<file path="config.mk">
export PLATFORM = asap7
export DESIGN_NAME = sram_like_arbiter
export DESIGN_NICKNAME = d
export VERILOG_FILES = /design/src/rtl/sram_like_arbiter_pkg.sv /design/src/rtl/sram_like_arbiter_arb_id_fifo.sv /design/src/rtl/sram_like_arbiter.sv
export SDC_FILE = /design/constraint.sdc
export NUM_CORES = 1
export LEC_CHECK = 0
export ABC_CLOCK_PERIOD_IN_PS = 236
export BUFFER_PORTS_ARGS = -buffer_cell BUFx2_ASAP7_75t_R
export CORE_MARGIN = 1
export CORE_UTILIZATION = 30
export CORNER = TC
export CTS_CLUSTER_SIZE = 8
export DETAILED_ROUTE_END_ITERATION = 8
export PLACE_DENSITY = 0.76
export SLEW_MARGIN = 20
export SYNTH_ARGS = -nofsm -noshare
export SYNTH_HDL_FRONTEND = slang
export SYNTH_SLANG_ARGS = --single-unit
</file>
<file path="constraint.sdc">
# times in ps, capacitances in fF
create_clock -name clk -period 236 [get_ports clk]
set_clock_uncertainty 5 [all_clocks]
set_input_delay 35.4 -clock clk [delete_from_list [all_inputs] [get_ports clk]]
set_output_delay 35.4 -clock clk [all_outputs]
set_load 2 [all_outputs]
</file>
<file path="src/rtl/sram_like_arbiter_pkg.sv">
// Shared IDs, default depth and request bundle for the sram-like port arbiter.
// Requester ID encoding: 0 = instruction fetch, 1 = MEM-stage data.
package sram_like_arbiter_pkg;

   localparam logic ARB_ID_INST = 1'b0;
   localparam logic ARB_ID_DATA = 1'b1;
   localparam int   DEFAULT_MAX_OUTSTANDING = 4;

   typedef struct packed {
      logic        wr;
      logic [1:0]  size;
      logic [3:0]  wstrb;
      logic [31:0] addr;
      logic [31:0] wdata;
      logic        cached;
   } sram_req_t;

   // Unlocked grant choice; prefer_inst only matters when both requesters contend.
   function automatic logic pick_id(input logic inst_req, input logic data_req,
                                    input logic prefer_inst);
      if (inst_req && data_req) return prefer_inst ? ARB_ID_INST : ARB_ID_DATA;
      return data_req ? ARB_ID_DATA : ARB_ID_INST;
   endfunction

endpackage

</file>
<file path="src/rtl/sram_like_arbiter_arb_id_fifo.sv">
// arb_id_fifo: 1-bit synchronous FIFO holding the owner ID of each accepted request.
// Pointers wrap modulo DEPTH; count distinguishes full from empty.
module arb_id_fifo
   import sram_like_arbiter_pkg::*;
#(
   parameter int DEPTH = DEFAULT_MAX_OUTSTANDING
) (
   input  logic clk,
   input  logic resetn,
   input  logic push,
   input  logic pop,
   input  logic din,
   output logic dout,
   output logic full,
   output logic empty
);

   localparam int PTR_W = (DEPTH > 1) ? $clog2(DEPTH) : 1;
   localparam int CNT_W = $clog2(DEPTH + 1);
   localparam logic [PTR_W-1:0] PTR_LAST = PTR_W'(DEPTH - 1);
   localparam logic [CNT_W-1:0] CNT_FULL = CNT_W'(DEPTH);

   logic [DEPTH-1:0] mem_q;
   logic [PTR_W-1:0] wr_ptr_q, wr_ptr_d;
   logic [PTR_W-1:0] rd_ptr_q, rd_ptr_d;
   logic [CNT_W-1:0] cnt_q, cnt_d;
   logic             do_push, do_pop;

   function automatic logic [PTR_W-1:0] ptr_inc(input logic [PTR_W-1:0] p);
      return (p == PTR_LAST) ? '0 : p + 1'b1;
   endfunction

   assign full    = (cnt_q == CNT_FULL);
   assign empty   = (cnt_q == '0);
   assign do_push = push & ~full;
   assign do_pop  = pop & ~empty;
   assign dout    = mem_q[rd_ptr_q];

   always_comb begin
      wr_ptr_d = wr_ptr_q;
      rd_ptr_d = rd_ptr_q;
      cnt_d    = cnt_q;
      if (do_push) wr_ptr_d = ptr_inc(wr_ptr_q);
      if (do_pop)  rd_ptr_d = ptr_inc(rd_ptr_q);
      case ({do_push, do_pop})
         2'b10:   cnt_d = cnt_q + 1'b1;
         2'b01:   cnt_d = cnt_q - 1'b1;
         default: cnt_d = cnt_q;
      endcase
   end

   always_ff @(posedge clk) begin
      if (!resetn) begin
         wr_ptr_q <= '0;
         rd_ptr_q <= '0;
         cnt_q    <= '0;
      end else begin
         wr_ptr_q <= wr_ptr_d;
         rd_ptr_q <= rd_ptr_d;
         cnt_q    <= cnt_d;
      end
   end

   // Storage carries no reset: an entry is only read after it has been pushed.
   always_ff @(posedge clk) begin
      if (do_push) mem_q[wr_ptr_q] <= din;
   end

endmodule

</file>
<file path="src/rtl/sram_like_arbiter.sv">
// Arbitrates one sram-like memory port between inst and data requesters, routing data_ok in order.
// Optional build macro SRAM_ARB_RR_EN: round-robin on contention instead of data-over-inst priority.
module sram_like_arbiter
   import sram_like_arbiter_pkg::*;
#(
   parameter int MAX_OUTSTANDING = DEFAULT_MAX_OUTSTANDING
) (
   input  logic        clk,
   input  logic        resetn,
   input  logic        inst_req,
   input  logic        inst_wr,
   input  logic        inst_cached,
   input  logic [1:0]  inst_size,
   input  logic [3:0]  inst_wstrb,
   input  logic [31:0] inst_addr,
   input  logic [31:0] inst_wdata,
   output logic        inst_addr_ok,
   output logic        inst_data_ok,
   output logic [31:0] inst_rdata,
   input  logic        data_req,
   input  logic        data_wr,
   input  logic        data_cached,
   input  logic [1:0]  data_size,
   input  logic [3:0]  data_wstrb,
   input  logic [31:0] data_addr,
   input  logic [31:0] data_wdata,
   output logic        data_addr_ok,
   output logic        data_data_ok,
   output logic [31:0] data_rdata,
   output logic        mem_req,
   output logic        mem_wr,
   output logic        mem_cached,
   output logic [1:0]  mem_size,
   output logic [3:0]  mem_wstrb,
   output logic [31:0] mem_addr,
   output logic [31:0] mem_wdata,
   input  logic        mem_addr_ok,
   input  logic        mem_data_ok,
   input  logic [31:0] mem_rdata
);

   logic      locked_q, locked_d;
   logic      locked_id_q, locked_id_d;
   logic      grant_id, prefer_inst, granted_req;
   logic      push, pop;
   logic      fifo_full, fifo_empty, head_id;
   sram_req_t inst_r, data_r, sel_r;

`ifdef SRAM_ARB_RR_EN
   logic last_grant_q;

   assign prefer_inst = (last_grant_q == ARB_ID_DATA);

   always_ff @(posedge clk) begin
      if (!resetn)   last_grant_q <= ARB_ID_INST;
      else if (push) last_grant_q <= grant_id;
   end
`else
   assign prefer_inst = 1'b0;
`endif

   // A stalled request keeps the port until addr_ok so its fields stay stable downstream.
   assign grant_id    = locked_q ? locked_id_q : pick_id(inst_req, data_req, prefer_inst);
   assign granted_req = (grant_id == ARB_ID_DATA) ? data_req : inst_req;

   assign inst_r = {inst_wr, inst_size, inst_wstrb, inst_addr, inst_wdata, inst_cached};
   assign data_r = {data_wr, data_size, data_wstrb, data_addr, data_wdata, data_cached};
   assign sel_r  = (grant_id == ARB_ID_DATA) ? data_r : inst_r;

   assign mem_req    = granted_req & ~fifo_full & resetn;
   assign mem_wr     = sel_r.wr;
   assign mem_size   = sel_r.size;
   assign mem_wstrb  = sel_r.wstrb;
   assign mem_addr   = sel_r.addr;
   assign mem_wdata  = sel_r.wdata;
   assign mem_cached = sel_r.cached;

   assign push = mem_req & mem_addr_ok;
   assign pop  = mem_data_ok;

   assign inst_addr_ok = push & (grant_id == ARB_ID_INST);
   assign data_addr_ok = push & (grant_id == ARB_ID_DATA);
   assign inst_data_ok = mem_data_ok & ~fifo_empty & (head_id == ARB_ID_INST);
   assign data_data_ok = mem_data_ok & ~fifo_empty & (head_id == ARB_ID_DATA);
   assign inst_rdata   = mem_rdata;
   assign data_rdata   = mem_rdata;

   always_comb begin
      locked_d    = locked_q;
      locked_id_d = locked_id_q;
      if (mem_req && !mem_addr_ok) begin
         locked_d    = 1'b1;
         locked_id_d = grant_id;
      end else if (push) begin
         locked_d    = 1'b0;
      end
   end

   always_ff @(posedge clk) begin
      if (!resetn) locked_q <= 1'b0;
      else         locked_q <= locked_d;
   end

   always_ff @(posedge clk) begin
      locked_id_q <= locked_id_d;
   end

   arb_id_fifo #(
      .DEPTH (MAX_OUTSTANDING)
   ) u_id_fifo (
      .clk    (clk),
      .resetn (resetn),
      .push   (push),
      .pop    (pop),
      .din    (grant_id),
      .dout   (head_id),
      .full   (fifo_full),
      .empty  (fifo_empty)
   );

`ifndef SYNTHESIS
   always_ff @(posedge clk) begin
      if (resetn && mem_data_ok && fifo_empty)
         $display("sram_like_arbiter: stray mem_data_ok with empty ID queue dropped at %0t", $time);
      if (resetn && locked_q)
         assert (granted_req)
         else $error("sram_like_arbiter: requester withdrew req while its grant was locked");
   end
`endif

endmodule

</file>
==> results of run 1 <==
-- kinds of logic after synthesis --
| logic type | count (synthesis) | share of synthesized area [%] |
|---|---|---|
| AND/OR/NAND/NOR | 109 | 32.7 |
| AO/OA/AOI/OAI | 95 | 30.3 |
| buffers and inverters | 91 | 22.0 |
| flip-flops | 13 | 12.8 |
| XOR/XNOR | 4 | 2.16 |
-- flip-flops by register name, summed over array words and instances, names as in the netlist --
register and cells:
u_id_fifo.wr_ptr_q 2, locked_q 1, u_id_fifo.cnt_q 3, u_id_fifo.rd_ptr_q 2, locked_id_q 1, u_id_fifo.mem_q 4
-- worst max path at each step --
stage,cells after the start,start,end
finish,7,locked_q$_SDFFE_PN0P_,mem_wdata[0]
global route,7,locked_q$_SDFFE_PN0P_,mem_wdata[0]
CTS,6,locked_q$_SDFFE_PN0P_,mem_wdata[25]
detailed placement,6,locked_q$_SDFFE_PN0P_,mem_wdata[25]
global placement,6,locked_q$_SDFFE_PN0P_,mem_wdata[25]
floorplan,5,u_id_fifo.cnt_q[0]$_SDFFE_PN0P_,u_id_fifo.cnt_q[1]$_SDFFE_PN0P_
-- timing repair --
action / CTS / global route
setup buffers: 8 / 6
gates cloned: 1 / 4
setup endpoints to repair: 82 / 85
pin swaps: 8 / 8
gates resized for setup: 47 / 22
-- Yosys cell counts --
cell type / n
AND3x1: 2
AND4x1: 4
INVx2: 1
NOR2x1: 3
INVx1: 8
AOI211x1: 1
DFFHQNx1: 13
XOR2x2: 1
BUFx2: 80
AOI21x1: 5
AOI221x1: 1
OAI21x1: 6
NOR3x1: 1
OR2x2: 3
AO21x1: 75
OA211x2: 4
OR4x1: 3
XNOR2x2: 3
OR3x1: 6
BUFx6f: 2
AND2x2: 83
NAND2x1: 4
OA21x2: 3
-- per-layer routing --
layer | up-vias | part of all wire (%) | track usage (%)
M7 | - | 0 | 0
M6 | 0 | 0.39 | 0.501
M5 | 25 | 10 | 5.96
M4 | 186 | 20 | 7.31
M3 | 334 | 37 | 15.8
M2 | 1672 | 33 | 20.4
M1 | 1349 | - | -
-- final cells by class --
cell class / instances / area, um^2
clock buffers: 4 / 0.292
fillers: 529 / 47.4
inverters: 9 / 0.423
multi-input cells: 208 / 19.8
flip-flops and latches: 13 / 3.81
well taps: 72 / 2.10
repair buffers: 268 / 22.1
-- cells in the final DEF (no fill, tap or decap), types with 5 or more instances in the layout --
master    Yosys  final
INVx1         8      7
OR3x1         6      6
AOI21x1       5      5
OAI21x1       6      6
BUFx6f        2     15
DFFHQNx1     13     12
BUFx3         0     59
BUFx2        80    193
AO21x1       75     75
AND2x2       83     77
AND2x4        0      6
-- worst max-delay path, cell delays in order (launching register included) --
cell,delay (ps)
DFFHQNx1,66
NAND2x1,22
BUFx3,21
OAI21x1,13
BUFx3,26
BUFx6f,26
AO21x1,23
BUFx2,22
-- power breakdown --
| part | internal (W) | switching, W | leakage [nW] |
|---|---|---|---|
| registers | 0.0000874 | 0.0000121 | 2.94 |
| logic | 0.000244 | 0.000169 | 44.4 |
| clock network | 0.0000172 | 0.0000220 | 0.273 |
-- through the flow --
step           std cells  worst slack, ps
2_1_floorplan        312            -3.32
3_3_place_gp         552            -21.1
3_5_place_dp         552            -21.1
4_1_cts              565            -67.5
5_1_grt              574            -78.2
6_report             574            -69.9
==> flow_summary_export.csv, run 1 <==
group,metric,value,unit
sta,finalHoldViolations,0,
worst_hold_path,hp-class,"input port to flop",
final_layout,drive_gt1_share,74.3,%
placed_design,numPortBuffers,226,
floorplan,io_pins,323,
worst_setup_path,r2r_end,"u_id_fifo.cnt_q[1]$_SDFFE_PN0P_",
drt,vias,3566,
floorplan,dieArea,143,um^2
worst_setup_path,ff2ff_setup_slack,-28,ps
yosys,syn-num-nets,494,
job,drv_cap,0,
worst_setup_path,worst-setup-path-type,"flop to primary output",
sta,tns,-5015,ps
floorplan,die_w,11.9,um
drt,drc_errors,0,
drt,drt-pass1-iter-count,2,
worst_setup_path,crit_path_max_fanout,16,
sta,setup-violations-final,88,
clocking,clock_latency,43,ps
power,vdd_ir_drop_max,2.98,mV
clocking,postCtsHoldBufs,0,
worst_setup_path,reg2reg_from,"locked_id_q$_DFFE_PP_",
power,totalPowerFinal,0.000552,W
floorplan,rows,36,
floorplan,coreArea,96.1,um^2
drt,wl_per_cell,2.26,um
worst_setup_path,start_kind,"flop",
grt,grt_pass1_wl,1.76,mm
sta,holdWs,21.0,ps
sta,fmax,3270,MHz
final_layout,fin_area,48.6,um^2
final_layout,area_delta_synth_final,63.8,%
drt,ant_nets,0,
drt,dr_wl_m4,254,um
sta,fin_ws,-69.9,ps
worst_setup_path,end_kind,"primary output",
clocking,cts_buffers,3,
clocking,clock-sinks,13,
clocking,clockBufferDepth,2,
floorplan,start_util,30.9,%
sta,rsz0062_at_grt,"yes",
power,p_leak,47.6,nW
worst_setup_path,worstPathArrival,266,ps
placed_design,hpwl,1.05,mm
yosys,synth.distinct_cells,23,
sta,max_slew_margin,82.4,%
final_layout,n_antenna_cell,0,
yosys,synth_top_cell_area_share,24.5,%
clocking,cts_root_buffer,"BUFx2",
yosys,synthTopCellsByArea,"AND2x2 (24%), AO21x1 (22%), BUFx2 (20%), DFFHQNx1 (13%), OAI21x1 (2.4%)",
yosys,avgSynthCellArea,0.0951,um^2
grt,gr-total-overflow,0,
yosys,syn_inst,312,
floorplan,die_h,11.9,um
sta,period_share,130,%
clocking,cts_tree,"built",
worst_setup_path,cp.required,196,ps
grt,grt_start_max_net_pins,34,
placed_design,placed_cell_area,44.7,um^2
placed_design,gp_congestion,0.602,
power,p_per_area,11400,nW/um^2
clocking,h-tree-depth,1,
yosys,yosysWarningCount,1,
final_layout,finalNetCount,685,
final_layout,fin_util,50.6,%
yosys,seq_area_frac_synth,12.8,%
grt,grt_use_total,9.92,%
drt,avgViaCountPerCell,6.21,
yosys,synthesis.area,29.7,um^2
worst_hold_path,hold_end,"u_id_fifo.cnt_q[2]$_SDFFE_PN0P_",
grt,grt_pass1_vias,3461,
drt,wl_m3,475,um
worst_hold_path,min_path_cells,3,
status,violations,"setup timing",
status,outcome,"finished with violations",
drt,wirelength,1.30,mm
worst_setup_path,r2r_cells,7,
worst_hold_path,min_from,"mem_data_ok",
yosys,synth_largest_area_cell,"AND2x2",
drt,drt_iter0_drc,62,
clocking,clkTransAtPathRegs,26,ps
sta,period_needed,306,ps
sta,worstMarginPinSlew,56.3,ps
sta,drv_slew,0,
yosys,ys_seq_elements,13,
drt,wl_m2,425,um
(Power assumes the default switching activity.)
==> inputs of run 2 (changes only) <==
--- a/config.mk
+++ b/config.mk
@@ -8,3 +8,3 @@
 export ABC_CLOCK_PERIOD_IN_PS = 236
-export BUFFER_PORTS_ARGS = -buffer_cell BUFx2_ASAP7_75t_R
+export BUFFER_PORTS_ARGS = -buffer_cell BUFx4_ASAP7_75t_R
 export CORE_MARGIN = 1
--- a/constraint.sdc
+++ b/constraint.sdc
@@ -5,2 +5,2 @@
 set_output_delay 35.4 -clock clk [all_outputs]
-set_load 2 [all_outputs]
+set_load 1 [all_outputs]
==> run 2 against run 1 <==
  * Count of clock-buffer cells in the layout is the same
  * Die area is the same
  * The flow still finishes with violations (setup timing)
  * Core utilization grew 4.1 points
  * Worst hold slack lost 2.7 ps
  * Wire length shrank 4.7%
  * Critical endpoint is now mem_addr[9]
  * Flip-flop and latch count is the same
  * Register-to-register slack gained 13 ps
  * Fmax grew 0.45%
  * Highest routed layer unchanged
  * Total power shrank 1.2%
==> flow_summary_export.csv, run 2 (synthesis results as in run 1) <==
group,metric,value,unit
status,outcome,"finished with violations",
status,violations,"setup timing",
drt,drt-pass1-iter-count,2,
drt,wl_m3,496,um
worst_setup_path,cp.required,196,ps
drt,wl_m2,363,um
worst_hold_path,min_from,"mem_addr_ok",
worst_hold_path,hp-class,"input port to flop",
final_layout,top_register,"u_id_fifo.mem_q",
sta,period_needed,305,ps
sta,rsz0062_at_grt,"yes",
final_layout,area_delta_synth_final,77.2,%
sta,finalHoldViolations,0,
floorplan,io_pins,323,
grt,grt_pass1_wl,1.73,mm
worst_setup_path,startpoint,"locked_q$_SDFFE_PN0P_",
placed_design,numPortBuffers,226,
power,p_per_area,10400,nW/um^2
sta,fmax,3280,MHz
clocking,cts_buffers,3,
sta,setup-violations-final,87,
worst_setup_path,worst-setup-path-type,"flop to primary output",
grt,grt_start_max_net_pins,46,
placed_design,gp_congestion,0.579,
drt,routed.top_layer,"M6",
power,vdd_ir_drop_max,3.15,mV
placed_design,dp.cells,547,
power,p_leak,54.6,nW
clocking,postCtsHoldBufs,0,
drt,wl_per_cell,2.21,um
worst_setup_path,reg2reg_from,"locked_q$_SDFFE_PN0P_",
drt,drt_iter0_drc,68,
worst_setup_path,ff2ff_setup_slack,-15,ps
clocking,clock-sinks,13,
final_layout,fillers,529,
clocking,clockBufferDepth,2,
placed_design,hpwl,1.07,mm
sta,period_share,129,%
drt,vias,3432,
final_layout,drive_gt1_share,73.3,%
final_layout,finalNetCount,669,
floorplan,dieArea,143,um^2
clocking,clock_latency,42,ps
drt,dr_wl_m4,196,um
final_layout,n_antenna_cell,0,
worst_setup_path,start_kind,"flop",
final_layout,mostFrequentLayoutCells,"BUFx4 (196), AND2x2 (83), AO21x1 (75)",
clocking,cts_tree,"built",
drt,wirelength,1.24,mm
grt,grt_use_total,9.64,%
clocking,cts_root_buffer,"BUFx2",
drt,drc_errors,0,
final_layout,reg_top3,"u_id_fifo.mem_q (4), u_id_fifo.cnt_q (3)",
placed_design,placed_cell_area,50.7,um^2
final_layout,final_common_cell,"BUFx4",
worst_setup_path,critPathCapture,"mem_addr[9]",
sta,tns,-4903,ps
floorplan,die_w,11.9,um
worst_setup_path,crit_path_max_fanout,22,
clocking,clkTransAtPathRegs,26,ps
sta,max_slew_margin,82.2,%
floorplan,die_h,11.9,um
final_layout,fin_area,52.6,um^2
final_layout,largest_register_ffs,4,
floorplan,coreArea,96.1,um^2
grt,gr-total-overflow,0,
worst_setup_path,r2r_end,"u_id_fifo.cnt_q[1]$_SDFFE_PN0P_",
worst_setup_path,worstPathArrival,264,ps
drt,ant_nets,0,
sta,fin_ws,-68.5,ps
job,drv_cap,0,
drt,avgViaCountPerCell,6.15,
floorplan,start_util,30.9,%
sta,worstMarginPinSlew,56.9,ps
worst_setup_path,r2r_cells,6,
worst_setup_path,end_kind,"primary output",
clocking,h-tree-depth,1,
grt,grt_pass1_vias,3460,
sta,drv_slew,0,
final_layout,layout.cells.non_filler,558,
floorplan,rows,36,
==> run 2: critical path, cell delays in order (launching register included) <==
cell and delay, ps:
DFFHQNx1 66, NAND2x1 21, BUFx3 21, OAI21x1 20, BUFx4f 38, AO21x1 28, BUFx4 26
==> run 2: how the worst min path moves through the flow <==
| stage | end | slack, ps | depth (start not counted) |
|---|---|---|---|
| after CTS | locked_id_q$_DFFE_PP_ | 19 | 3 |
| after detailed placement | u_id_fifo.mem_q[2]$_DFFE_PP_ | 48 | 1 |
| after floorplan | locked_id_q$_DFFE_PP_ | 44 | 2 |
| after global placement | u_id_fifo.mem_q[2]$_DFFE_PP_ | 48 | 1 |
| after global routing | locked_id_q$_DFFE_PP_ | 17 | 3 |
| final | locked_id_q$_DFFE_PP_ | 18 | 3 |
==> run 2: metrics by stage <==
step                      utilization, %  setup slack (ps)  power [W]  hold WS [ps]
after floorplan                        -             -3.32   0.000321          43.6
after global placement              52.8             -14.8   0.000486          47.7
after detailed placement            52.8             -17.5   0.000490          48.2
after CTS                           54.3             -67.7   0.000542          19.1
after global routing                54.7             -79.2   0.000565          17.1
final                               54.7             -68.5   0.000545          18.3
==> run 2: routing by layer <==
layer	vias up	GRT usage, %
M2	1582	18.0
M1	1317	-
M4	172	4.77
M7	-	0
M6	0	1.91
M5	57	5.84
M3	304	17.9
==> run 2: layout make-up <==
type | count | area (um^2) | area share (%)
flip-flops and latches | 13 | 3.79 | 7.21
repair buffers | 252 | 26.5 | 50.4
inverters | 9 | 0.423 | 0.804
clock buffers | 4 | 0.292 | 0.555
multi-input cells | 208 | 19.5 | 37.1
well taps | 72 | 2.10 | 3.99
==> run 2: repair_timing <==
action                     in CTS  in global routing
pin swaps                      14                  6
resized for setup              23                 21
setup endpoints to repair      83                 87
setup buffers                   5                  3
gates cloned                    0                  1
==> run 2: power by group <==
group | internal, W | total, W | switching, W
registers | 0.0000874 | 0.0000996 | 0.0000122
logic | 0.000267 | 0.000406 | 0.000139
clock network | 0.0000172 | 0.0000396 | 0.0000223
==> inputs of run 3 (changes only) <==
--- a/config.mk
+++ b/config.mk
@@ -10,3 +10,3 @@
 export CORE_MARGIN = 1
-export CORE_UTILIZATION = 30
+export CORE_UTILIZATION = 31
 export CORNER = TC
@@ -18,2 +18,4 @@
 export SYNTH_HDL_FRONTEND = slang
+export SYNTH_HIERARCHICAL = 1
+export SYNTH_MINIMUM_KEEP_SIZE = 0
 export SYNTH_SLANG_ARGS = --single-unit
==> constraint.sdc (replaced) <==
# times in ps, capacitances in fF
create_clock -name clk -period 236 [get_ports clk]
set_clock_uncertainty 5 [all_clocks]
set_input_delay 47.2 -clock clk [delete_from_list [all_inputs] [get_ports clk]]
set_output_delay 47.2 -clock clk [all_outputs]
set_load 1 [all_outputs]
==> run 3 against run 2 <==
  * The run still ends with setup timing unresolved
  * Flip-flop and latch count did not move
  * Critical path depth grew 1
  * Combinational power fell by 14%
  * Clock power hardly changed
  * Via count shrank 1.1%
  * Die area grew 3.2%
  * Total power decreased by 13%
  * Critical path type unchanged
==> flow_summary_export.csv, run 3 <==
group,metric,value,unit
floorplan,io_pins,323,
power,p_sw,0.000137,W
clocking,clock_latency,43,ps
floorplan,rows,37,
final_layout,regArea,3.79,um^2
sta,worstMarginPinSlew,47.8,ps
drt,vias,3395,
status,outcome,"finished with violations",
drt,dr_wl_m4,147,um
grt,grt_use_total,8.94,%
clocking,clockBufferDepth,2,
grt,grt_start_max_net_pins,50,
yosys,syn-num-nets,501,
yosys,synth_commonest_cells,"AND2x2 (76), AO21x2 (69), BUFx2 (65), INVx1 (15)",
drt,wirelength,1.16,mm
yosys,avgSynthCellArea,0.0998,um^2
final_layout,top_register,"u_id_fifo/mem_q",
sta,period_needed,320,ps
worst_setup_path,end_kind,"primary output",
clocking,h-tree-depth,1,
drt,ant_nets,0,
sta,period_share,136,%
sta,holdWs,20.2,ps
clocking,cts_tree,"built",
worst_setup_path,crit_path_max_fanout,12,
yosys,synth.distinct_cells,28,
clocking,postCtsHoldBufs,0,
drt,drt_iter0_drc,43,
placed_design,hpwl,949,um
yosys,synthTopCellsByArea,"AO21x2 (22%), AND2x2 (21%), BUFx2 (15%), DFFHQNx1 (12%), BUFx6f (6.0%)",
worst_hold_path,min_from,"mem_addr_ok",
floorplan,die_h,12.1,um
floorplan,coreArea,101,um^2
placed_design,numPortBuffers,226,
final_layout,finalNetCount,676,
yosys,async_flop_share,0,%
worst_setup_path,worst-setup-path-type,"flop to primary output",
worst_setup_path,start_kind,"flop",
clocking,clock-sinks,13,
drt,wl_m3,469,um
sta,drv_slew,0,
power,p_int,0.000335,W
final_layout,reg_top3,"u_id_fifo/mem_q (4), u_id_fifo/cnt_q (3)",
floorplan,dieArea,147,um^2
drt,drc_errors,0,
sta,setup-violations-final,86,
placed_design,dp.cells,552,
drt,wl_m2,387,um
final_layout,fin_util,53.6,%
sta,max_slew_margin,85.1,%
worst_setup_path,startpoint,"locked_q$_SDFFE_PN0P_",
grt,gr-total-overflow,0,
drt,drt-pass1-iter-count,3,
sta,fmax,3130,MHz
grt,grt_pass1_vias,3453,
grt,grt_pass1_wl,1.73,mm
placed_design,gp_congestion,0.556,
yosys,seq_area_frac_synth,11.9,%
yosys,yosysWarningCount,33,
worst_setup_path,cp.required,184,ps
sta,fin_ws,-84.0,ps
sta,finalHoldViolations,0,
power,pwr-share-comb,74.3,%
final_layout,largest_register_ffs,4,
worst_setup_path,worstPathArrival,268,ps
worst_hold_path,min_path_cells,2,
power,p_leak,57.3,nW
final_layout,fillers,549,
power,p_per_area,8720,nW/um^2
yosys,synthFlopType,"DFFHQNx1",
worst_setup_path,reg2reg_from,"u_id_fifo/cnt_q[0]$_SDFFE_PN0P_",
worst_hold_path,hp-class,"input port to flop",
yosys,synthesis.area,31.8,um^2
final_layout,layout.cells.non_filler,567,
drt,avgViaCountPerCell,5.99,
job,drv_cap,0,
worst_setup_path,slowest_stage,"DFFHQNx1",
final_layout,area_delta_synth_final,70.0,%
status,violations,"setup timing",
power,totalPowerFinal,0.000472,W
final_layout,n_antenna_cell,0,
power,vdd_ir_drop_max,2.33,mV
power,pwr-share-clk,8.5,%
yosys,ys_seq_elements,13,
drt,wl_per_cell,2.05,um
final_layout,mostFrequentLayoutCells,"BUFx4 (210), AND2x2 (73), AO21x2 (69)",
power,p_sw_share,29.0,%
floorplan,start_util,31.6,%
worst_setup_path,r2r_cells,10,
worst_setup_path,crit_chain,"NAND2x1 -> OA21x2 -> BUFx3 -> BUFx6f -> AND2x2 -> AO21x2 -> BUFx4",
final_layout,multiInputGateArea,20.4,um^2
worst_setup_path,max_stage_delay,64,ps
final_layout,drive_gt1_share,85.6,%
yosys,synth_largest_area_cell,"AO21x2",
power,p_seq_share,17.2,%
yosys,synth_top_cell_area_share,22.1,%
yosys,yosysMostFrequentCell,"AND2x2",
floorplan,die_w,12.1,um
sta,rsz0062_at_grt,"yes",
clocking,clkTransAtPathRegs,26,ps
yosys,syn_inst,319,
clocking,cts_buffers,3,
clocking,cts_root_buffer,"BUFx2",
final_layout,final_common_cell,"BUFx4",
## run 3: cell types whose count changed after synthesis, moves of 8 or more
cell    before  now
AND3x1       2   10
AO21x2       0   69
AO21x1      75    9
BUFx2       80   65
BUFx6f       2   13
## run 3: through the flow
step	worst slack, ps	TNS [ps]	cell area (um^2)
global placement	-47.2	-3284	51.5
global route	-93.0	-7263	54.1
detailed placement	-53.3	-3375	51.5
floorplan	-71.9	-554	31.9
finish	-84.0	-6491	54.1
CTS	-81.4	-6344	53.6
## run 3: final timing paths
path                                endpoint  slack, ps
max                            mem_wdata[11]        -84
min                    locked_q$_SDFFE_PN0P_         20
max reg2reg  u_id_fifo/cnt_q[2]$_SDFFE_PN0P_        -57
min reg2reg     u_id_fifo/mem_q[2]$_DFFE_PP_         61
## run 3: repair_timing
| item | in CTS | in global routing |
|---|---|---|
| setup buffers | 6 | 2 |
| gates cloned | 2 | 1 |
| pin swaps | 18 | 5 |
| resized for setup | 39 | 5 |
| endpoints found under the setup margin | 86 | 86 |
| hold endpoints to repair | 0 | 0 |
## run 3: worst max-delay path, delay by kind of cell (launching register included)
kind | cells | cell delay (ps)
flip-flops | 1 | 64
AND/OR/NAND/NOR | 2 | 35
AO/OA/AOI/OAI | 2 | 53
buffers and inverters | 3 | 69
## run 3: layer usage
metal  part of all wire (%)  global-route usage (%)
M7                        0                       0
M3                       40                    15.7
M6                      2.1                    1.99
M4                       13                    4.08
M2                       33                    18.3
M5                       11                    5.06
## run 3: cell type report
type                            instances  area share (%)
Sequential cell                        13            7.01
Multi-Input combinational cell        207            37.7
Tap cell                               74            3.99
Timing Repair Buffer                  253            49.4
Clock buffer                            4           0.539
Inverter                               16            1.40
## run 3: logic make-up (layout without fill, tap and decap cells)
group / after synthesis / in the layout / synth area share, %
buffers and inverters: 99 / 273 / 24.9
XOR/XNOR: 3 / 3 / 1.60
AND/OR/NAND/NOR: 110 / 110 / 31.1
flip-flops: 13 / 13 / 11.9
AO/OA/AOI/OAI: 94 / 94 / 30.5
## run 3: power groups by stage
stage	Sequential (W)	Clock [W]	Combinational, W
2_1_floorplan	0.0000847	0	0.000192
3_3_place_gp	0.0000845	0	0.000325
3_5_place_dp	0.0000848	0	0.000327
4_1_cts	0.0000811	0.0000395	0.000349
5_1_grt	0.0000814	0.0000412	0.000366
6_report	0.0000811	0.0000399	0.000351
